The PDK used here is ASAP7 with modified .lib files: the timing, capacitance and power values were changed, while the .lef, .gds and wire RC files are unchanged. All results below are for the modified .lib, and differ from what the original PDK gives.

### config.mk
export PLATFORM = asap7
export DESIGN_NAME = pipelined_circular_unshifter
export DESIGN_NICKNAME = d
export VERILOG_FILES = /design/src/rtl/ldpc_cshift_pkg.sv /design/src/rtl/pipelined_circular_unshifter_unrotate_stage.sv /design/src/rtl/pipelined_circular_unshifter.sv
export SDC_FILE = /design/constraint.sdc
export NUM_CORES = 1
export LEC_CHECK = 0
export BUFFER_PORTS_ARGS = -buffer_cell BUFx3_ASAP7_75t_R
export CORE_ASPECT_RATIO = 1.2
export CORE_UTILIZATION = 60
export CORNER = TC
export DETAILED_ROUTE_END_ITERATION = 10
export PLACE_DENSITY = 0.93
export SLEW_MARGIN = 25
export SYNTH_ARGS = -nofsm -noshare
export SYNTH_HDL_FRONTEND = slang
export SYNTH_SLANG_ARGS = --single-unit
export TC_NLDM_LIB_FILES = /design/modified/asap7sc7p5t_AO_RVT_TT_nldm_211120.lib /design/modified/asap7sc7p5t_INVBUF_RVT_TT_nldm_220122.lib /design/modified/asap7sc7p5t_OA_RVT_TT_nldm_211120.lib /design/modified/asap7sc7p5t_SIMPLE_RVT_TT_nldm_211120.lib /design/modified/asap7sc7p5t_SEQ_RVT_TT_nldm_220123.lib
### constraint.sdc
# times in ps, capacitances in fF
create_clock -name clk -period 320 [get_ports clk]
set_clock_uncertainty 15 [all_clocks]
set_input_delay 0 -clock clk [delete_from_list [all_inputs] [get_ports clk]]
set_output_delay 0 -clock clk [all_outputs]
set_load 2 [all_outputs]
### src/rtl/ldpc_cshift_pkg.sv
// Shared constants and helpers for the LDPC circulant shifters.
// Both the right shifter and the unshifter use this package.
package ldpc_cshift_pkg;

  localparam int DEFAULT_MAXZ = 81;

  function automatic int num_stages(input int maxz, input int rotates_per_cycle);
    return ($clog2(maxz) + rotates_per_cycle - 1) / rotates_per_cycle;
  endfunction

  // Rotation contributed by level idx, folded into [0, maxz) so oversized shifts wrap.
  function automatic int rot_amount(input int idx, input int maxz);
    int r;
    r = 1 % maxz;
    for (int i = 0; i < idx; i++) begin
      r = (r * 2) % maxz;
    end
    return r;
  endfunction

endpackage

### src/rtl/pipelined_circular_unshifter_unrotate_stage.sv
// One conditional left-rotate level of the circulant unshifter.
// PASS_THROUGH marks levels beyond the shift-value width.
module unrotate_stage
  import ldpc_cshift_pkg::*;
#(
  parameter int MAXZ         = DEFAULT_MAXZ,
  parameter int ROT          = 1,
  parameter bit PASS_THROUGH = 1'b0
) (
  input  logic            i_en,
  input  logic [MAXZ-1:0] i_data,
  output logic [MAXZ-1:0] o_data
);

  logic [MAXZ-1:0] w_rot;

  generate
    if (PASS_THROUGH || ROT == 0) begin : g_pass
      assign w_rot = i_data;
    end else begin : g_rot
      assign w_rot = (i_data << ROT) | (i_data >> (MAXZ - ROT));
    end
  endgenerate

  assign o_data = i_en ? w_rot : i_data;

endmodule

### src/rtl/pipelined_circular_unshifter.sv
// Pipelined left circular rotate that undoes the right circulant shifter, valid/ready on both sides.
// Optional macro CSHIFT_RANGE_CHECK_EN adds err_out/err_sticky and zeroes beats whose shift is >= MAXZ.
module pipelined_circular_unshifter
  import ldpc_cshift_pkg::*;
#(
  parameter int MAXZ              = DEFAULT_MAXZ,
  parameter int ROTATES_PER_CYCLE = 2,
  parameter int TAG_W             = 8
) (
  input  logic                    clk,
  input  logic                    rst_n,
  input  logic                    valid_in,
  output logic                    ready_out,
  input  logic [MAXZ-1:0]         in_data,
  input  logic [$clog2(MAXZ)-1:0] shift_val,
  input  logic [TAG_W-1:0]        tag_in,
  output logic [MAXZ-1:0]         out_data,
  output logic [TAG_W-1:0]        tag_out,
  output logic                    valid_out,
  input  logic                    ready_in
`ifdef CSHIFT_RANGE_CHECK_EN
  ,
  output logic                    err_out,
  output logic                    err_sticky
`endif
);

  localparam int SW  = $clog2(MAXZ);
  localparam int RPC = ROTATES_PER_CYCLE;
  localparam int NS  = num_stages(MAXZ, ROTATES_PER_CYCLE);

  generate
    if (ROTATES_PER_CYCLE < 1) begin : g_bad_rpc
      $error("ROTATES_PER_CYCLE must be at least 1");
    end
  endgenerate

  logic [MAXZ-1:0]  r_data  [NS];
  logic [TAG_W-1:0] r_tag   [NS];
  logic [SW-1:0]    r_shift [NS];
  logic             r_valid [NS];

  logic [NS-1:0]    w_adv;
  logic [NS-1:0]    w_vIn;
  logic [MAXZ-1:0]  w_stageIn [NS];
  logic [TAG_W-1:0] w_tagIn   [NS];
  logic [SW-1:0]    w_shIn    [NS];
  logic [MAXZ-1:0]  w_lvl     [NS][RPC+1];
  logic [MAXZ-1:0]  w_next    [NS];

`ifdef CSHIFT_RANGE_CHECK_EN
  logic             r_err [NS];
  logic [NS-1:0]    w_errIn;
  logic             r_errSticky;
`endif

  genvar k, m;
  generate
    for (k = 0; k < NS; k++) begin : g_stage
      if (k == 0) begin : g_head
        assign w_stageIn[k] = in_data;
        assign w_tagIn[k]   = tag_in;
        assign w_shIn[k]    = shift_val;
        assign w_vIn[k]     = valid_in;
`ifdef CSHIFT_RANGE_CHECK_EN
        assign w_errIn[k]   = (int'(shift_val) >= MAXZ);
`endif
      end else begin : g_body
        assign w_stageIn[k] = r_data[k-1];
        assign w_tagIn[k]   = r_tag[k-1];
        assign w_shIn[k]    = r_shift[k-1];
        assign w_vIn[k]     = r_valid[k-1];
`ifdef CSHIFT_RANGE_CHECK_EN
        assign w_errIn[k]   = r_err[k-1];
`endif
      end

      // Each stage moves when empty or when its successor moves, so bubbles collapse.
      if (k == NS - 1) begin : g_tail_adv
        assign w_adv[k] = !r_valid[k] || ready_in;
      end else begin : g_mid_adv
        assign w_adv[k] = !r_valid[k] || w_adv[k+1];
      end

      assign w_lvl[k][0] = w_stageIn[k];
      for (m = 0; m < RPC; m++) begin : g_level
        localparam int IDX = k * RPC + m;
        if (IDX < SW) begin : g_live
          unrotate_stage #(
            .MAXZ(MAXZ), .ROT(rot_amount(IDX, MAXZ)), .PASS_THROUGH(1'b0)
          ) u_level (
            .i_en(w_shIn[k][IDX]), .i_data(w_lvl[k][m]), .o_data(w_lvl[k][m+1])
          );
        end else begin : g_pass
          unrotate_stage #(
            .MAXZ(MAXZ), .ROT(0), .PASS_THROUGH(1'b1)
          ) u_level (
            .i_en(1'b0), .i_data(w_lvl[k][m]), .o_data(w_lvl[k][m+1])
          );
        end
      end

`ifdef CSHIFT_RANGE_CHECK_EN
      if (k == NS - 1) begin : g_zero
        assign w_next[k] = w_errIn[k] ? '0 : w_lvl[k][RPC];
      end else begin : g_keep
        assign w_next[k] = w_lvl[k][RPC];
      end
`else
      assign w_next[k] = w_lvl[k][RPC];
`endif

      always_ff @(posedge clk) begin
        if (!rst_n) begin
          r_valid[k] <= 1'b0;
          r_data[k]  <= '0;
          r_tag[k]   <= '0;
`ifdef CSHIFT_RANGE_CHECK_EN
          r_err[k]   <= 1'b0;
`endif
        end else if (w_adv[k]) begin
          r_valid[k] <= w_vIn[k];
          r_data[k]  <= w_next[k];
          r_tag[k]   <= w_tagIn[k];
`ifdef CSHIFT_RANGE_CHECK_EN
          r_err[k]   <= w_errIn[k];
`endif
        end
      end

      // The final stage has no successor, so it never needs the shift value.
      if (k < NS - 1) begin : g_shreg
        always_ff @(posedge clk) begin
          if (!rst_n) begin
            r_shift[k] <= '0;
          end else if (w_adv[k]) begin
            r_shift[k] <= w_shIn[k];
          end
        end
      end
    end
  endgenerate

  assign ready_out = w_adv[0] || !rst_n;
  assign out_data  = r_data[NS-1];
  assign tag_out   = r_tag[NS-1];
  assign valid_out = r_valid[NS-1];

`ifdef CSHIFT_RANGE_CHECK_EN
  always_ff @(posedge clk) begin
    if (!rst_n) begin
      r_errSticky <= 1'b0;
    end else if (w_adv[NS-1] && w_vIn[NS-1] && w_errIn[NS-1]) begin
      r_errSticky <= 1'b1;
    end
  end

  assign err_out    = r_valid[NS-1] && r_err[NS-1];
  assign err_sticky = r_errSticky;
`endif

endmodule
### asap7_excerpts/config.mk
# Some lines of asap7/config.mk
# The design's config.mk overrides what is set with ?=.
export DONT_USE_CELLS          = *x1p*_ASAP7* *xp*_ASAP7*
export DONT_USE_CELLS          += SDF* ICG*
export PLACE_DENSITY ?= 0.60
export MIN_ROUTING_LAYER       ?= M2
export MIN_CLK_ROUTING_LAYER   ?= M4
export MAX_ROUTING_LAYER       ?= M7
### asap7_excerpts/tech.lef
# Some lines of asap7/lef/asap7_tech_1x_201209.lef
LAYER M2
  TYPE ROUTING ;
  DIRECTION HORIZONTAL ;
  WIDTH 0.018 ;
  PITCH 0.045 0.036 ;
END M2
LAYER M3
  TYPE ROUTING ;
  DIRECTION VERTICAL ;
  PITCH 0.036 ;
  WIDTH 0.018 ;
END M3
LAYER M4
  TYPE ROUTING ;
  DIRECTION HORIZONTAL ;
  PITCH 0.048 ;
  WIDTH 0.024 ;
END M4
LAYER M5
  TYPE ROUTING ;
  DIRECTION VERTICAL ;
  PITCH 0.048 ;
  WIDTH 0.024 ;
END M5
LAYER M6
  TYPE ROUTING ;
  DIRECTION HORIZONTAL ;
  PITCH 0.064 ;
  WIDTH 0.032 ;
END M6
LAYER M7
  TYPE ROUTING ;
  DIRECTION VERTICAL ;
  PITCH 0.064 ;
  WIDTH 0.032 ;
  TYPE ROUTING ;
  DIRECTION VERTICAL ;
END M7
# Some lines of asap7/lef/asap7sc7p5t_28_R_1x_220121a.lef
SITE asap7sc7p5t
  CLASS CORE ;
  SIZE 0.054 BY 0.270 ;
END asap7sc7p5t
### asap7_excerpts/setRC.tcl
# Some lines of asap7/setRC.tcl
# Resistance in kohm and capacitance in fF, per um of wire. Final timing uses extracted values instead.
set_layer_rc -layer M2 -resistance 4.62311E-02 -capacitance 1.84542E-01
set_layer_rc -layer M3 -resistance 3.63251E-02 -capacitance 1.53955E-01
set_layer_rc -layer M4 -resistance 2.03083E-02 -capacitance 1.89434E-01
set_layer_rc -layer M5 -resistance 1.93005E-02 -capacitance 1.71593E-01
set_layer_rc -layer M6 -resistance 1.18619E-02 -capacitance 1.76146E-01
set_layer_rc -layer M7 -resistance 1.25311E-02 -capacitance 1.47030E-01
set_wire_rc -signal -resistance 3.23151E-02 -capacitance 1.73323E-01
set_wire_rc -clock -resistance 5.13971E-02 -capacitance 1.44549E-01
### asap7_excerpts/modified/cells.lib
/* modified .lib: these are not the original PDK's values */
/* An excerpt, not the whole library; the values are the modified ones that the flow read. It holds,
   for a selection of cell families, the type with the most total area after synthesis of the first
   run. Some cells of the worst setup path after synthesis of the first run are included. Some of
   that path's arcs have their delay table, with only the index points near the path's slews and
   loads. Where several tables fit an arc's edges, the slowest sets its delay; tables that set no
   delay on this path are left out. Further tables are examples, with their first few index points
   only. Units and nominal conditions, the same in each file, are given once. Other cells,
   attributes and tables are omitted. */
/* /design/modified/asap7sc7p5t_AO_RVT_TT_nldm_211120.lib (modified) */
library (asap7sc7p5t_AO_RVT_TT_nldm_211120) {
  delay_model : table_lookup;
  capacitive_load_unit (1,ff);
  leakage_power_unit : "1pW";
  time_unit : "1ps";
  voltage_unit : "1V";
  nom_voltage : 0.7;
  lu_table_template (delay_template_7x7_x1) {
    variable_1 : input_net_transition;
    variable_2 : total_output_net_capacitance;
  }
  cell (AO21x1_ASAP7_75t_R) {
    area : 0.08748;
    leakage_power () {
      value : 207.479;
    }
    pin (Y) {
      direction : output;
      function : "(A1 * A2) + (B)";
    }
    pin (A1) {
      direction : input;
      capacitance : 0.550465;
    }
    pin (A2) {
      direction : input;
      capacitance : 0.56432;
    }
    pin (B) {
      direction : input;
      capacitance : 0.56503;
    }
  }
  cell (AO22x2_ASAP7_75t_R) {
    area : 0.1458;
    pin (Y) {
      direction : output;
      function : "(A1 * A2) + (B1 * B2)";
      timing () {
        related_pin : "A2";
        timing_sense : positive_unate;
        timing_type : combinational;
        when : "(A1 * !B1 * B2)";
        cell_rise (delay_template_7x7_x1) {
          index_1 ("10, 20");
          index_2 ("1.44, 2.88");
          values ( \
            "23.8295, 27.6489", \
            "27.1508, 30.9604" \
          );
        }
      }
    }
    pin (A1) {
      direction : input;
      capacitance : 0.505092;
    }
    pin (A2) {
      direction : input;
      capacitance : 0.553091;
    }
    pin (B1) {
      direction : input;
      capacitance : 0.540648;
    }
    pin (B2) {
      direction : input;
      capacitance : 0.579042;
    }
  }
}
/* /design/modified/asap7sc7p5t_INVBUF_RVT_TT_nldm_220122.lib (modified) */
library (asap7sc7p5t_INVBUF_RVT_TT_nldm_211120) {
  lu_table_template (delay_template_7x7_x1) {
    variable_1 : input_net_transition;
    variable_2 : total_output_net_capacitance;
  }
  cell (BUFx2_ASAP7_75t_R) {
    area : 0.0729;
    leakage_power () {
      value : 208.732;
    }
    pin (Y) {
      direction : output;
      function : "A";
      timing () {
        related_pin : "A";
        timing_sense : positive_unate;
        timing_type : combinational;
        cell_rise (delay_template_7x7_x1) {
          index_1 ("20, 40");
          index_2 ("2.88, 5.76, 11.52");
          values ( \
            "19.3914, 23.9667, 32.7103", \
            "23.5904, 28.2134, 36.9944" \
          );
        }
      }
    }
    pin (A) {
      direction : input;
      capacitance : 0.603735;
    }
  }
  cell (INVx1_ASAP7_75t_R) {
    area : 0.04374;
    leakage_power () {
      value : 68.0412;
    }
    pin (Y) {
      direction : output;
      function : "!A";
      timing () {
        related_pin : "A";
        timing_sense : negative_unate;
        timing_type : combinational;
        cell_rise (delay_template_7x7_x1) {
          index_1 ("5, 10");
          index_2 ("0.72, 1.44, 2.88");
          values ( \
            "7.32158, 10.4317, 16.51", \
            "9.22132, 12.3129, 18.3517" \
          );
        }
      }
    }
    pin (A) {
      direction : input;
      capacitance : 0.632327;
    }
  }
}
/* /design/modified/asap7sc7p5t_OA_RVT_TT_nldm_211120.lib (modified) */
library (asap7sc7p5t_OA_RVT_TT_nldm_211120) {
  lu_table_template (delay_template_7x7_x1) {
    variable_1 : input_net_transition;
    variable_2 : total_output_net_capacitance;
  }
  power_lut_template (power_template_7x7_x1) {
    variable_1 : input_transition_time;
    variable_2 : total_output_net_capacitance;
  }
  cell (OA211x2_ASAP7_75t_R) {
    area : 0.11664;
    leakage_power () {
      value : 343.828;
    }
    pin (Y) {
      direction : output;
      function : "(A1 * B * C) + (A2 * B * C)";
      timing () {
        related_pin : "A1";
        timing_sense : positive_unate;
        timing_type : combinational;
        cell_rise (delay_template_7x7_x1) {
          index_1 ("5, 10, 20");
          index_2 ("1.44, 2.88, 5.76");
          values ( \
            "19.0159, 22.0422, 27.0949", \
            "20.0344, 23.0645, 28.1112", \
            "22.2716, 25.2908, 30.3226" \
          );
        }
      }
      internal_power () {
        related_pin : "C";
        when : "(!A1 * A2 * B)";
        rise_power (power_template_7x7_x1) {
          index_1 ("5, 10, 20");
          index_2 ("1.44, 2.88");
          values ( \
            "0.135014, 0.139449", \
            "0.1336, 0.138134", \
            "0.132592, 0.136779" \
          );
        }
      }
    }
    pin (A1) {
      direction : input;
      capacitance : 0.580829;
    }
    pin (A2) {
      direction : input;
      capacitance : 0.615121;
    }
    pin (B) {
      direction : input;
      capacitance : 0.468636;
    }
    pin (C) {
      direction : input;
      capacitance : 0.4813;
    }
  }
}
/* /design/modified/asap7sc7p5t_SIMPLE_RVT_TT_nldm_211120.lib (modified) */
library (asap7sc7p5t_SIMPLE_RVT_TT_nldm_211120) {
  lu_table_template (delay_template_7x7_x1) {
    variable_1 : input_net_transition;
    variable_2 : total_output_net_capacitance;
  }
  power_lut_template (power_template_7x7_x1) {
    variable_1 : input_transition_time;
    variable_2 : total_output_net_capacitance;
  }
  cell (AND2x2_ASAP7_75t_R) {
    area : 0.08748;
    leakage_power () {
      value : 286.091;
    }
    pin (Y) {
      direction : output;
      function : "(A * B)";
      timing () {
        related_pin : "A";
        timing_sense : positive_unate;
        timing_type : combinational;
        cell_rise (delay_template_7x7_x1) {
          index_1 ("5, 10");
          index_2 ("1.44, 2.88");
          values ( \
            "13.1465, 15.5707", \
            "13.9659, 16.3828" \
          );
        }
      }
    }
    pin (A) {
      direction : input;
      capacitance : 0.608991;
    }
    pin (B) {
      direction : input;
      capacitance : 0.663166;
    }
  }
  cell (NAND2x1_ASAP7_75t_R) {
    area : 0.08748;
    leakage_power () {
      value : 172.435;
    }
    pin (Y) {
      direction : output;
      function : "(!A) + (!B)";
      timing () {
        related_pin : "A";
        timing_sense : negative_unate;
        timing_type : combinational;
        cell_rise (delay_template_7x7_x1) {
          index_1 ("5, 10");
          index_2 ("0.72, 1.44");
          values ( \
            "12.7638, 16.4098", \
            "14.8738, 18.6394" \
          );
        }
      }
      internal_power () {
        related_pin : "B";
        rise_power (power_template_7x7_x1) {
          index_1 ("5, 10, 20");
          index_2 ("0.72, 1.44, 2.88");
          values ( \
            "0.178383, 0.185479, 0.191227", \
            "0.171366, 0.176925, 0.183356", \
            "0.164423, 0.168653, 0.175061" \
          );
        }
      }
    }
    pin (A) {
      direction : input;
      capacitance : 1.23773;
    }
    pin (B) {
      direction : input;
      capacitance : 1.23791;
    }
  }
  cell (NOR2x2_ASAP7_75t_R) {
    area : 0.1458;
    leakage_power () {
      value : 370.925;
    }
    pin (Y) {
      direction : output;
      function : "(!A * !B)";
      timing () {
        related_pin : "B";
        timing_sense : negative_unate;
        timing_type : combinational;
        cell_rise (delay_template_7x7_x1) {
          index_1 ("10, 20");
          index_2 ("1.44, 2.88, 5.76");
          values ( \
            "8.01168, 10.4275, 15.1062", \
            "10.0668, 12.9681, 17.648" \
          );
        }
      }
    }
    pin (A) {
      direction : input;
      capacitance : 2.37487;
    }
    pin (B) {
      direction : input;
      capacitance : 2.52252;
    }
  }
  cell (OR2x2_ASAP7_75t_R) {
    area : 0.08748;
    leakage_power () {
      value : 226.781;
    }
    pin (Y) {
      direction : output;
      function : "(A) + (B)";
    }
    pin (A) {
      direction : input;
      capacitance : 0.587792;
    }
    pin (B) {
      direction : input;
      capacitance : 0.604086;
    }
  }
  cell (OR4x1_ASAP7_75t_R) {
    area : 0.10206;
    pin (Y) {
      direction : output;
      function : "(A) + (B) + (C) + (D)";
      timing () {
        related_pin : "B";
        timing_sense : positive_unate;
        timing_type : combinational;
        cell_fall (delay_template_7x7_x1) {
          index_1 ("40, 80, 160");
          index_2 ("0.72, 1.44");
          values ( \
            "27.415, 30.0502", \
            "32.1034, 34.8801", \
            "39.4135, 42.3041" \
          );
        }
      }
    }
    pin (A) {
      direction : input;
      capacitance : 0.691563;
    }
    pin (B) {
      direction : input;
      capacitance : 0.640152;
    }
    pin (C) {
      direction : input;
      capacitance : 0.635421;
    }
    pin (D) {
      direction : input;
      capacitance : 0.657989;
    }
  }
}
/* /design/modified/asap7sc7p5t_SEQ_RVT_TT_nldm_220123.lib (modified) */
library (asap7sc7p5t_SEQ_RVT_TT_nldm_220123) {
  lu_table_template (delay_template_7x7) {
    variable_1 : input_net_transition;
    variable_2 : total_output_net_capacitance;
  }
  power_lut_template (passive_power_template_7x1) {
    variable_1 : input_transition_time;
  }
  cell (DFFHQNx1_ASAP7_75t_R) {
    area : 0.2916;
    leakage_power () {
      value : 390.553;
    }
    pin (QN) {
      direction : output;
      function : "IQN";
      timing () {
        related_pin : "CLK";
        timing_sense : non_unate;
        timing_type : rising_edge;
        cell_fall (delay_template_7x7) {
          index_1 ("5, 10, 20");
          index_2 ("2.88, 5.76");
          values ( \
            "55.9977, 67.8026", \
            "57.6489, 69.4543", \
            "60.7566, 72.5649" \
          );
        }
      }
    }
    pin (CLK) {
      direction : input;
      capacitance : 0.417768;
      internal_power () {
        when : "(!D * !QN)";
        fall_power (passive_power_template_7x1) {
          index_1 ("5, 10");
          values ( \
            "0.608267, 0.604629" \
          );
        }
      }
    }
    pin (D) {
      direction : input;
      capacitance : 0.491763;
    }
    ff (IQN,IQNN) {
      clocked_on : "CLK";
      next_state : "!D";
    }
  }
}
# results with the modified .lib
; ---- Yosys cells after proc, flatten, opt, wreduce, memory -nomap -nowiden
; Memories as Yosys holds them, arrays and structs flattened.
; Cells that the tools add are included.
[op_classes]
n_mux = 35
n_bitwise = 22
reduce_logical = 10
[op_table]
columns = op, count
row1 = $mux W81, 11
row2 = $or A81 B1 Y81, 1
row3 = $or A81 B16 Y81, 1
row4 = $or A81 B2 Y81, 1
row5 = $or A81 B32 Y81, 1
row6 = $or A81 B4 Y81, 1
row7 = $or A81 B64 Y81, 1
row8 = $or A81 B8 Y81, 1
row9 = $mux W8, 4
row10 = $mux W7, 3
row11 = $mux W1, 17
row12 = $or A1 B1 Y1, 15
row13 = $logic_not A1 Y1, 5
row14 = $logic_or A1 B1 Y1, 5
[word_totals]
register_bits = 0
mem_bits_rw = 388
inputBits = 100
output_inout_bits = 91
word_cells = 71
n_memories = 4
[memory_table]
columns = name, words, word_bits, rd, rd_clocked_by_memory_dff, wr, line
row1 = r_data, 4, 81, 4, 0, 4, pipelined_circular_unshifter.sv:38  ; logic [MAXZ-1:0] r_data [NS];
row2 = r_tag, 4, 8, 4, 0, 4, pipelined_circular_unshifter.sv:39  ; logic [TAG_W-1:0] r_tag [NS];
row3 = r_shift, 4, 7, 3, 0, 3, pipelined_circular_unshifter.sv:40  ; logic [SW-1:0] r_shift [NS];
row4 = r_valid, 4, 1, 4, 0, 4, pipelined_circular_unshifter.sv:41  ; logic r_valid [NS];

; ---- Depth between registers and ports, before layout
; Gate-level depths: netlist of the first run.
; An unclocked memory read counts as a cell.
[logic_depth]
depth_word = 10
mapped_depth = 7
depth_no_buf = 4

; ---- By module
; Synthesis of the first run repeated with hierarchy kept, for this count alone.
[unflattened]
hier_cells = 2541
hier_area_um2 = 316.036
[by_module_without_submodules]
columns = module, instances, cells_per_inst, area_per_inst_um2, seq_area_each_um2
row1 = pipelined_circular_unshifter, 1, 1200, 183.489, 107.600
row2 = unrotate_stage at g_stage[0].g_level[1].g_live.u_level ..., 6, 180, 18.094, 0.000
row3 = unrotate_stage at g_stage[0].g_level[0].g_live.u_level, 1, 180, 18.079, 0.000
row4 = unrotate_stage at g_stage[3].g_level[1].g_pass.u_level, 1, 81, 5.905, 0.000

; ---- Least setup slack after synthesis of the first run
; No wires, ideal clock.
[synth_path]
path_type = register -> register
start = memory r_valid[3]
end = memory r_shift[1][5] in the netlist's numbering
setup_ps = 16.8
arrival_time_ps = 190.8
t_required_ps = 288.2
setup_slack_ps = 97.4
stages_incl_launch_ff = 7
n_path_buf = 3
synth_period_minus_slack_ps = 222.6
cell_sequence = DFFHQNx1 -> OR4x1 -> BUFx6f -> NOR2x2 -> BUFx2 -> BUFx3 -> AO22x2
[synth_rtl]
columns = element, line
row1 = start: declaration, pipelined_circular_unshifter.sv:41
row2 = end: declaration, pipelined_circular_unshifter.sv:40

; ---- The excerpt's cells in the synthesized netlist of the first run
[synth_cell_usage]
columns = lib_cell, count, total_area_um2
row1 = DFFHQNx1, 369, 107.600
row2 = OA211x2, 324, 37.791
row3 = NAND2x1, 405, 35.429
row4 = AO21x1, 245, 21.433
row5 = INVx1, 430, 18.808
row6 = BUFx2, 166, 12.101
row7 = AND2x2, 82, 7.173
row8 = NOR2x2, 3, 0.437
row9 = OR2x2, 2, 0.175
row10 = AO22x2, 1, 0.146
row11 = OR4x1, 1, 0.102
row12 = types not in the excerpt (15), 519, 58.728
row13 = all cells, 2547, 299.925

; ---- Cell delays on the worst setup path before layout of the first run
; No wires, ideal clock.
[synth_path_start]
path_type = register -> register
launch_clock_arrival_ps = 0.0
[synth_arcs]
columns = lib_cell, arc, edges, input_slew_ps, fanout, output_load_fF, arc_delay_ps
row1 = DFFHQNx1, CLK to QN, rise to fall, 0.0, 6, 4.61, 61.4
row2 = OR4x1, B to Y, fall to fall, 43.6, 1, 1.36, 30.2
row3 = BUFx6f, A to Y, fall to fall, 12.3, 5, 8.84, 17.3
row4 = NOR2x2, B to Y, fall to rise, 11.2, 7, 4.86, 14.0
row5 = BUFx2, A to Y, rise to rise, 21.3, 10, 5.61, 24.0
row6 = BUFx3, A to Y, rise to rise, 21.6, 10, 5.62, 20.7
row7 = AO22x2, A2 to Y, rise to rise, 15.8, 1, 0.49, 23.2
[synth_path_end]
arrival_time_ps = 190.8
t_required_ps = 288.2
setup_slack_ps = 97.4

# results with the modified .lib
==> impl_results.md, run 1 <==
- Outcome: finished, final reports clean
- Reg clk slew, reported paths: 23 ps
- Worst Path Max Fanout: 47
- Post-synthesis adder-cell area fraction: 0
- Slowest-stage cell, CP: DFFHQNx2
- Core ar.: 495 sq um
- Xor/xnor cell area share of the yosys netlist: 0
- Std cell rows: 90
- Initial Util: 0.606
- Detailed router's first-iteration violation count: 798
- Warnings from Yosys: 1
- Crit path depth: 5
- H-tree depth: 1
- Clk buf depth: 3
- WL per Instance: 2.56 microns
- Synthesized cell area: around 300 sq um
- Max Fclk: 3.22 GHz
- Via density per instance: 7.98
- Final setup margin: 9.50 ps
- Most frequent cells in the layout: BUFx2 (502), INVx1 (429), NAND2x1 (405)
- Family with the most delay on the worst path: simple AND/OR/NAND/NOR gates
- Hpwl dp: between 5 and 6 mm
- Compound-Gate Fraction of Synth Area: 0.372
- Worst r2r src: r_shift[0][2]
- Total grt overflow: 0
- Max-cap violations: 0
- Setup TNS: 0 ps
- Vias in the first global route: 23300
- Yosys reg bits: 369
- Sequential fraction of the synthesis area: 0.359
- Port Buffers: 190
- Slew headroom: 0.386
- Pre-antenna DRT Iters: 7
- GP Congestion: 0.618
- Die width: roughly 22 microns
- Worst-Skew Late Latency: ~70 ps
- VDD IR max: 5.33 mV
- Cells after DPL: 2747
- Startpoint Class: flip-flop
- Largest stage delay, worst path: 72 ps
- Worst hold path type: primary input to flip-flop
- Pre-CTS WS: 56.4 ps
- Flop-to-flop setup slack: around 26 ps
- Root buffer cell: BUFx8
- Fin crit period: 311 ps
- Slew Viols, Final: 0
- Final ANT Viol Nets: 0
- # diodes: 0
- PD cells: 9070 nW/um^2
- Syn avg cell area: approximately 0.12 sq um
- Die ar.: 594 sq um
- DR DRC count: 0
- Leak Pwr: between 0.5 and 0.6 uW
- Gate Count Post-Synth: 2547
- Final Core Density: 0.715
- NumNets Final: 3187
- Worst Path Buf+Inv: 2
- Final worst hold slack: between 1 and 1.5 ps
- CP endpoint: ready_out
- Reg-to-reg endpoint: r_data[0][93]
- Setup CP Type: flip-flop to primary output
- Setup violators final: 0
- Post-Route WL: roughly 8.4 mm
- Die height: around 26 microns
- Period Utilization, post-route: 0.970
- Area Growth Syn to Fin: 17.9%
- Crit. End Element: primary output
- Worst reg2reg path depth: 5
- Largest family of logic cells by synthesized area: compound AO/OA/AOI/OAI gates
- RSZ-0062 raised after global routing: no
- CP startpoint: r_valid[3]
- Pin count of the biggest net entering global routing: 97
- Commonest non-fill, non-tap cell in the layout: BUFx2
- I/O pin total: 191
- Finished Layout Cells: 3277
- Gr usage total: 0.163
- Share of cells above drive strength 1: 0.468
- Hold Fails Final Rpt: 0
- Post-synthesis share of cell area spent on and, or, nand and nor gates: 0.146
- CTS tree: built
- Critical Path AT: approximately 300 ps
- Clock Sinks: about 370
- Crit path required time: approximately 300 ps
- Global-route wire length before repair: ~13 mm
- Vias: roughly 26000
- Least-Margin Pin Slew: between 150 and 200 ps
- Net Count, Synth: between 2000 and 3000
- Cell Chain, Critical Path: OR4x2 -> NOR2x2 -> AND2x4 -> INVx1 -> BUFx3
- Cts bufs inserted: 17
- Synth unique cells: 26
-- timing repair --
item,CTS,global route
hold buffers,500,1
setup endpoints to repair,0,1
resized for setup,0,2
endpoints found under the hold margin,223,10
setup buffers,0,0
-- kinds of logic after synthesis --
| group | after synthesis |
|---|---|
| AOI/OAI and AO/OA | 1020 |
| DFF | 369 |
| and+or+nand+nor | 498 |
| buffers and inverters | 660 |
-- final cells by class --
type / instances / area [sq um]
inverters: 434 / 19.1
repair buffers: 747 / 59.8
multi-input cells: 1518 / 155
well taps: 180 / 5.25
clock buffers: 18 / 5.09
fillers: 1914 / 141
clock inverters: 11 / 1.09
flip-flops and latches: 369 / 108
-- flip-flops by register name, summed over array words and instances, names as in the netlist --
signal   count
r_valid      4
r_data     324
r_shift      9
r_tag       32
-- synthesized netlist by cell type --
cell type  number  area share
INVx2           3     0.00058
AND2x2         82       0.024
OAI21x1         3      0.0012
INVx6           1     0.00039
OA211x2       324        0.13
AND2x4          1     0.00049
OAI22x1       108       0.053
AND3x1          1     0.00029
BUFx5           1     0.00039
AO32x2          3      0.0013
INVx1         430       0.063
OR4x1           1     0.00034
DFFHQNx1      369        0.36
BUFx4f          1     0.00039
AO21x1        245       0.071
BUFx3          50       0.015
BUFx2         166       0.040
OA21x2        245       0.083
OR3x1           2     0.00058
AO22x2          1     0.00049
OR2x2           2     0.00058
AO32x1         91       0.035
NOR2x2          3      0.0015
BUFx6f          8      0.0039
NAND2x2         1     0.00049
NAND2x1       405        0.12
-- worst reg2reg max path, stage delays in order (launching register included) --
cell and delay [ps]:
DFFHQNx3 80, BUFx10 28, NAND2x1 92, OA211x2 27, OA21x2 19, AO21x1 18
-- per-layer routing --
metal	track usage	routed length [microns]	share of wire
M7	0	0	0
M6	0	0	0
M2	0.332	2490	0.30
M5	0.0528	407	0.049
M3	0.369	4440	0.53
M4	0.0327	1040	0.12
-- power by group --
part	internal (uW)	switching, uW
Sequential	1580	88.0
Clock	291	438
Combinational	370	438
Total	2240	964
-- through the flow --
| stage | area [sq um] | total power [uW] |
|---|---|---|
| 4_1_cts | 353 | 3160 |
| 5_1_grt | 353 | 3250 |
| 2_1_floorplan | 300 | 2250 |
| 6_report | 353 | 3200 |
| 3_5_place_dp | 311 | 2380 |
| 3_3_place_gp | 311 | 2360 |
-- how the worst min path moves through the flow --
stage | endpoint | from | slack (ps) | cells past startpoint
finish | r_data[0][51] | in_data[50] | 1 | 7
global route | r_shift[0][2] | shift_val[2] | 0.5 | 7
CTS | r_shift[0][2] | shift_val[2] | 0.7 | 7
detailed placement | r_shift[0][3] | shift_val[3] | -0.07 | 2
global placement | r_shift[0][3] | shift_val[3] | 0.07 | 2
floorplan | r_valid[0] | valid_in | -10 | 1
Note: power is estimated with default switching activity, not from simulation.
==> run 2, diff against run 1 <==
--- a/config.mk
+++ b/config.mk
@@ -10,6 +10,7 @@
 export CORE_UTILIZATION = 60
 export CORNER = TC
 export DETAILED_ROUTE_END_ITERATION = 10
+export GPL_TIMING_DRIVEN = 0
 export PLACE_DENSITY = 0.93
 export SLEW_MARGIN = 25
 export SYNTH_ARGS = -nofsm -noshare
# results with the modified .lib
==> run 2 against run 1 <==
Sequential power hardly changed. Fmax is 5.3% higher. Largest power group unchanged. Count of clock-buffer cells in the layout grew 5. Utilization rose by 2.5 points. Critical path type unchanged. Wire length increased by 10%. Combinational power is 4.6% higher. Non-clock buffer count up 180. Worst setup slack improved by 16 ps. Register-to-register slack improved by 32 ps.
==> impl_results.md, run 2 (same netlist as run 1, synthesis figures left out) <==
- Post-Route WL: 9.22 mm
- Reg clk slew, reported paths: 16 ps
- Total grt overflow: 0
- GP Congestion: 0.744
- Via density per instance: 8.09
- Multi-input gate area: approximately 160 sq um
- Worst r2r src: r_valid[3]
- Hold Startpoint: ready_in
- Biggest register: r_data
- Fin crit period: between 200 and 300 ps
- Share of cells above drive strength 1: 0.495
- Leak Pwr: just under 0.6 uW
- Post-cts sizing count: 0
- Outcome: finished, final reports clean
- Crit. End Element: primary output
- Flop-to-flop setup slack: slightly below 60 ps
- Final ANT Viol Nets: 0
- Worst hold path type: primary input to flip-flop
- Clk buf depth: 3
- Clock Sinks: 369
- Port Buffers: 187
- Root buffer cell: BUFx8
- Area Growth Syn to Fin: 22.0%
- Largest stage delay, worst path: 68 ps
- Pre-antenna DRT Iters: 5
- Crit path required time: 305 ps
- CTS tree: built
- Hpwl dp: between 6 and 7 mm
- VDD IR max: around 5.7 mV
- # diodes: 0
- Cts bufs inserted: 18
- Die height: 26.5 microns
- Global-route wire length before repair: 13.6 mm
- Reg-to-reg endpoint: r_data[0][12]
- Hold-critical path depth: 7
- Most frequent cells in the layout: BUFx2 (682), INVx1 (430), NAND2x1 (405)
- Worst reg2reg path depth: 7
- Critical Path AT: 280 ps
- Setup CP Type: flip-flop to primary output
- Slew Viols, Final: 0
- WL per Instance: approximately 2.7 microns
- Worst Hold End: r_valid[2]
- Max-cap violations: 0
- Setup violators final: 0
- Pin count of the biggest net entering global routing: 29
- Least-Margin Pin Slew: 89.3 ps
- Worst Path Max Fanout: 10
- Worst-Skew Late Latency: 71 ps
- Core ar.: 495 sq um
- Vias: 28000
- Largest regs: r_data x324, r_tag x32, r_shift x9
- Initial Util: 0.606
- Commonest non-fill, non-tap cell in the layout: BUFx2
- Reg area: ~110 sq um
- Slowest-stage cell, CP: DFFHQNx1
- Final worst hold slack: 0.344 ps
- Gr usage total: 0.180
- Family with the most delay on the worst path: simple AND/OR/NAND/NOR gates
- NumNets Final: 3368
- Max reg flops: 324
- Detailed router's first-iteration violation count: between 700 and 800
- H-tree depth: 1
- Setup TNS: 0 ps
- I/O pin total: between 150 and 200
- Die width: 22.4 microns
- RSZ-0062 raised after global routing: no
- Slew headroom: 0.721
- Period Utilization, post-route: 0.921
- Std cell rows: 90
- DR DRC count: 0
- Die ar.: 594 sq um
- Cell Chain, Critical Path: OR4x1 -> BUFx6f -> NOR2x2 -> AND2x4 -> BUFx4f -> INVx1 -> BUFx3
- Fillers: 1905
- Vias in the first global route: 25400
- Worst Path Buf+Inv: 4
- Startpoint Class: flip-flop
- Hold Fails Final Rpt: 0
- Max Fclk: 3.39 GHz
- PD cells: 8970 nW/um^2
-- run 2: cell count changes in the layout (fill, tap and decap cells not counted), sizes merged --
cell  delta
BUF    +185
INV      -3
-- run 2: tightest hold or removal path, delay by kind of cell --
family | cells | cell delay (ps)
compound gates | 1 | 8
buf+inv | 4 | 65
simple gates | 2 | 24
-- run 2: stage by stage --
step | setup slack [ps] | utilization | power (uW) | cells | instance area [sq um]
2_1_floorplan | 97.4 | - | 2250 | 2547 | 300
3_3_place_gp | 79.3 | 0.650 | 2390 | 2914 | 322
3_5_place_dp | 78.1 | 0.650 | 2410 | 2914 | 322
4_1_cts | 27.5 | 0.740 | 3240 | 3459 | 366
5_1_grt | 17.3 | 0.740 | 3330 | 3459 | 366
6_report | 25.2 | 0.740 | 3280 | 3459 | 366
-- run 2: what timing repair did --
action | in CTS | in global routing
setup endpoints to repair | 0 | 0
endpoints found under the hold margin | 276 | 0
hold buffers | 514 | 0
setup buffers | 0 | 0
-- run 2: final cells by class --
type	count	area share
inverter	434	0.0522
tap	180	0.0143
timing repair buffer	701	0.147
sequential	369	0.294
clock buffer	23	0.0165
buffer	226	0.0489
multi-input combinational	1518	0.425
clock inverter	8	0.00231
-- run 2: where the power goes --
| group | total [uW] | leakage, uW | switching [uW] | internal (uW) |
|---|---|---|---|---|
| Sequential | 1670 | 0.141 | 88.2 | 1580 |
| Combinational | 845 | 0.440 | 461 | 384 |
| Clock | 769 | 0.0153 | 434 | 336 |
| Total | 3280 | 0.596 | 982 | 2300 |
-- run 2: worst max-delay path by stage --
stage | slack [ps] | cells past startpoint | start | to
floorplan | 97 | 6 | r_valid[3] | r_shift[1][5]
global placement | 79 | 6 | r_valid[3] | r_data[0][20]
detailed placement | 78 | 6 | r_valid[3] | r_data[0][10]
CTS | 27 | 7 | r_valid[3] | ready_out
global route | 17 | 7 | r_valid[3] | ready_out
finish | 25 | 7 | r_valid[3] | ready_out
-- run 2: per-layer routing --
metal  up-vias  wire length [microns]  global-route usage
M1       10100                      -                   -
M2       14200                   2510               0.345
M3        3020                   4750               0.407
M4         582                   1160              0.0246
M5          36                    706              0.0825
M6          30                     10            0.000210
M7           -                     90              0.0148
==> run 3, diff against run 2 <==
--- a/config.mk
+++ b/config.mk
@@ -7,11 +7,11 @@
 export LEC_CHECK = 0
 export BUFFER_PORTS_ARGS = -buffer_cell BUFx3_ASAP7_75t_R
 export CORE_ASPECT_RATIO = 1.2
-export CORE_UTILIZATION = 60
+export CORE_UTILIZATION = 45
 export CORNER = TC
 export DETAILED_ROUTE_END_ITERATION = 10
 export GPL_TIMING_DRIVEN = 0
-export PLACE_DENSITY = 0.93
+export PLACE_DENSITY = 0.76
 export SLEW_MARGIN = 25
 export SYNTH_ARGS = -nofsm -noshare
 export SYNTH_HDL_FRONTEND = slang
# results with the modified .lib
==> run 3 against run 2 <==
Hold slack better by 4.2 ps. Sequential power hardly changed. Wire length is 7.8% lower. Fmax is 1.1% lower. Critical path type unchanged. Critical endpoint unchanged.
==> impl_results.md, run 3 (same netlist as run 1, synthesis figures left out) <==
- Worst r2r src: r_valid[3]
- Detailed router's first-iteration violation count: 684
- CTS tree: built
- Critical Path AT: between 200 and 300 ps
- Vias in the first global route: ~24000
- Final ANT Viol Nets: 0
- Most frequent cells in the layout: BUFx2 (681), INVx1 (430), NAND2x1 (405)
- Final Core Density: 0.558
- Fin crit period: 298 ps
- Global routing's busiest layer: M3
- Cts bufs inserted: 18
- Max Fclk: 3.36 GHz
- M3 usage: 0.284
- Post-Route WL: roughly 8.5 mm
- Hold-critical path depth: 8
- Max reg flops: 324
- Setup TNS: 0 ps
- GP Congestion: approximately 0.66
- PD cells: 8970 nW/um^2
- Setup violators final: 0
- Die ar.: around 770 sq um
- Reg-to-reg endpoint: r_data[0][22]
- Biggest register: r_data
- DP Area: 322 sq um
- Crit. End Element: primary output
- Cell Chain, Critical Path: OR4x1 -> BUFx6f -> NOR2x2 -> AND2x4 -> BUFx4f -> INVx1 -> BUFx3
- Core ar.: 660 sq um
- I/O pin total: ~190
- Setup CP Type: flip-flop to primary output
- Crit path required time: around 300 ps
- VDD IR max: 3.96 mV
- H-tree depth: 1
- DR DRC count: 0
- WL per Instance: 2.44 microns
- Commonest non-fill, non-tap cell in the layout: BUFx2
- # diodes: 0
- Hpwl dp: 6.61 mm
- Share of cells above drive strength 1: 0.496
- Largest stage delay, worst path: 69 ps
- Hold Fails Final Rpt: 0
- Vias: 26100
- Worst reg2reg path depth: 8
- Slowest-stage cell, CP: DFFHQNx1
- Period Utilization, post-route: 0.931
- Outcome: finished, final reports clean
- Max-cap violations: 0
- Flop-to-flop setup slack: 57 ps
- M4 Use GR: 0.0224
- Slew headroom: 0.726
- Final worst hold slack: 4.51 ps
- RSZ-0062 raised after global routing: no
- Startpoint Class: flip-flop
- Total grt overflow: 0
- Gr usage total: 0.127
- Global-route wire length before repair: 12.5 mm
- Clock Sinks: 369
- Family with the most delay on the worst path: simple AND/OR/NAND/NOR gates
- Worst-Skew Late Latency: 72 ps
- Root buffer cell: BUFx8
- Worst Hold End: r_data[0][16]
- Worst Path Buf+Inv: 4
- Final Cell Area: 368 sq um
- Leak Pwr: 0.597 uW
- Clk buf depth: 3
- Largest regs: r_data x324, r_tag x32, r_shift x9
- Least-Margin Pin Slew: 87.7 ps
- Die width: about 26 microns
- Port Buffers: 187
- Die height: 30.3 microns
- Reg clk slew, reported paths: around 20 ps
- Initial Util: 0.455
- Area Growth Syn to Fin: 22.8%
- Worst hold path type: primary input to flip-flop
- M2 GRT Util: 0.265
- Fillers: 3099
- Hold Startpoint: in_data[15]
- Slew Viols, Final: 0
- Via density per instance: about 7.5
- NumNets Final: 3369
- Worst Path Max Fanout: 10
- Pin count of the biggest net entering global routing: 34
- Pre-antenna DRT Iters: 4
- Std cell rows: 104
[run 3: cell count changes in the layout (fill, tap and decap cells not counted)]
cell	change
INVx5	+1
BUFx5	-1
INVx4	+1
BUFx2	-1
INVx3	-2
CKINVDCx5p33	+4
CKINVDCx6p67	+1
INVx13	+1
INVx2	-1
INVx6	-1
[run 3: cell type report]
cell class	instances	area, sq um	area share
plain buffers	226	17.9	0.0485
clock buffers	20	5.77	0.0157
clock inverters	12	2.57	0.00697
inverters	434	19.1	0.0519
multi-input cells	1518	155	0.422
flip-flops and latches	369	108	0.292
well taps	208	6.07	0.0165
repair buffers	702	53.9	0.146
[run 3: timing repair]
action | 4_1_cts | 5_1_grt
setup buffers | 0 | 0
endpoints found under the hold margin | 312 | 0
hold buffers | 515 | 0
resized for setup | 0 | 0
[run 3: how the worst max path moves through the flow]
stage,from,to,slack [ps],cells past startpoint
detailed placement,r_valid[3],r_shift[1][5],75,6
CTS,r_valid[3],ready_out,25,7
finish,r_valid[3],ready_out,22,7
floorplan,r_valid[3],r_shift[1][5],97,6
global placement,r_valid[3],r_shift[1][5],78,6
global route,r_valid[3],ready_out,12,7
[run 3: worst register-to-register path, stage by stage, from the launching register on]
cell,delay (ps)
DFFHQNx1,69
OR4x1,31
BUFx6f,17
NOR2x2,14
NOR2x2,14
BUFx6f,19
BUFx6f,31
AO32x2,34
BUFx2,15
[run 3: report_power, final]
group          internal (uW)  switching (uW)  total, uW  leakage (uW)
Combinational            383             443        827         0.440
Sequential              1580            86.7       1670         0.141
Clock                    339             471        810        0.0161
Total                   2300            1000       3300         0.597
[run 3: metrics by stage]
step | cells | worst slack, ps | power (uW)
6_report | 3489 | 22.0 | 3300
4_1_cts | 3489 | 24.5 | 3280
3_3_place_gp | 2942 | 77.5 | 2400
3_5_place_dp | 2942 | 74.7 | 2410
2_1_floorplan | 2547 | 97.4 | 2250
5_1_grt | 3489 | 12.1 | 3360
[run 3: layer usage]
| layer | share of wire | routed length (microns) |
|---|---|---|
| M4 | 0.10 | 850 |
| M3 | 0.52 | 4400 |
| M7 | 0 | 0 |
| M6 | 0 | 0 |
| M5 | 0.052 | 443 |
| M2 | 0.33 | 2810 |
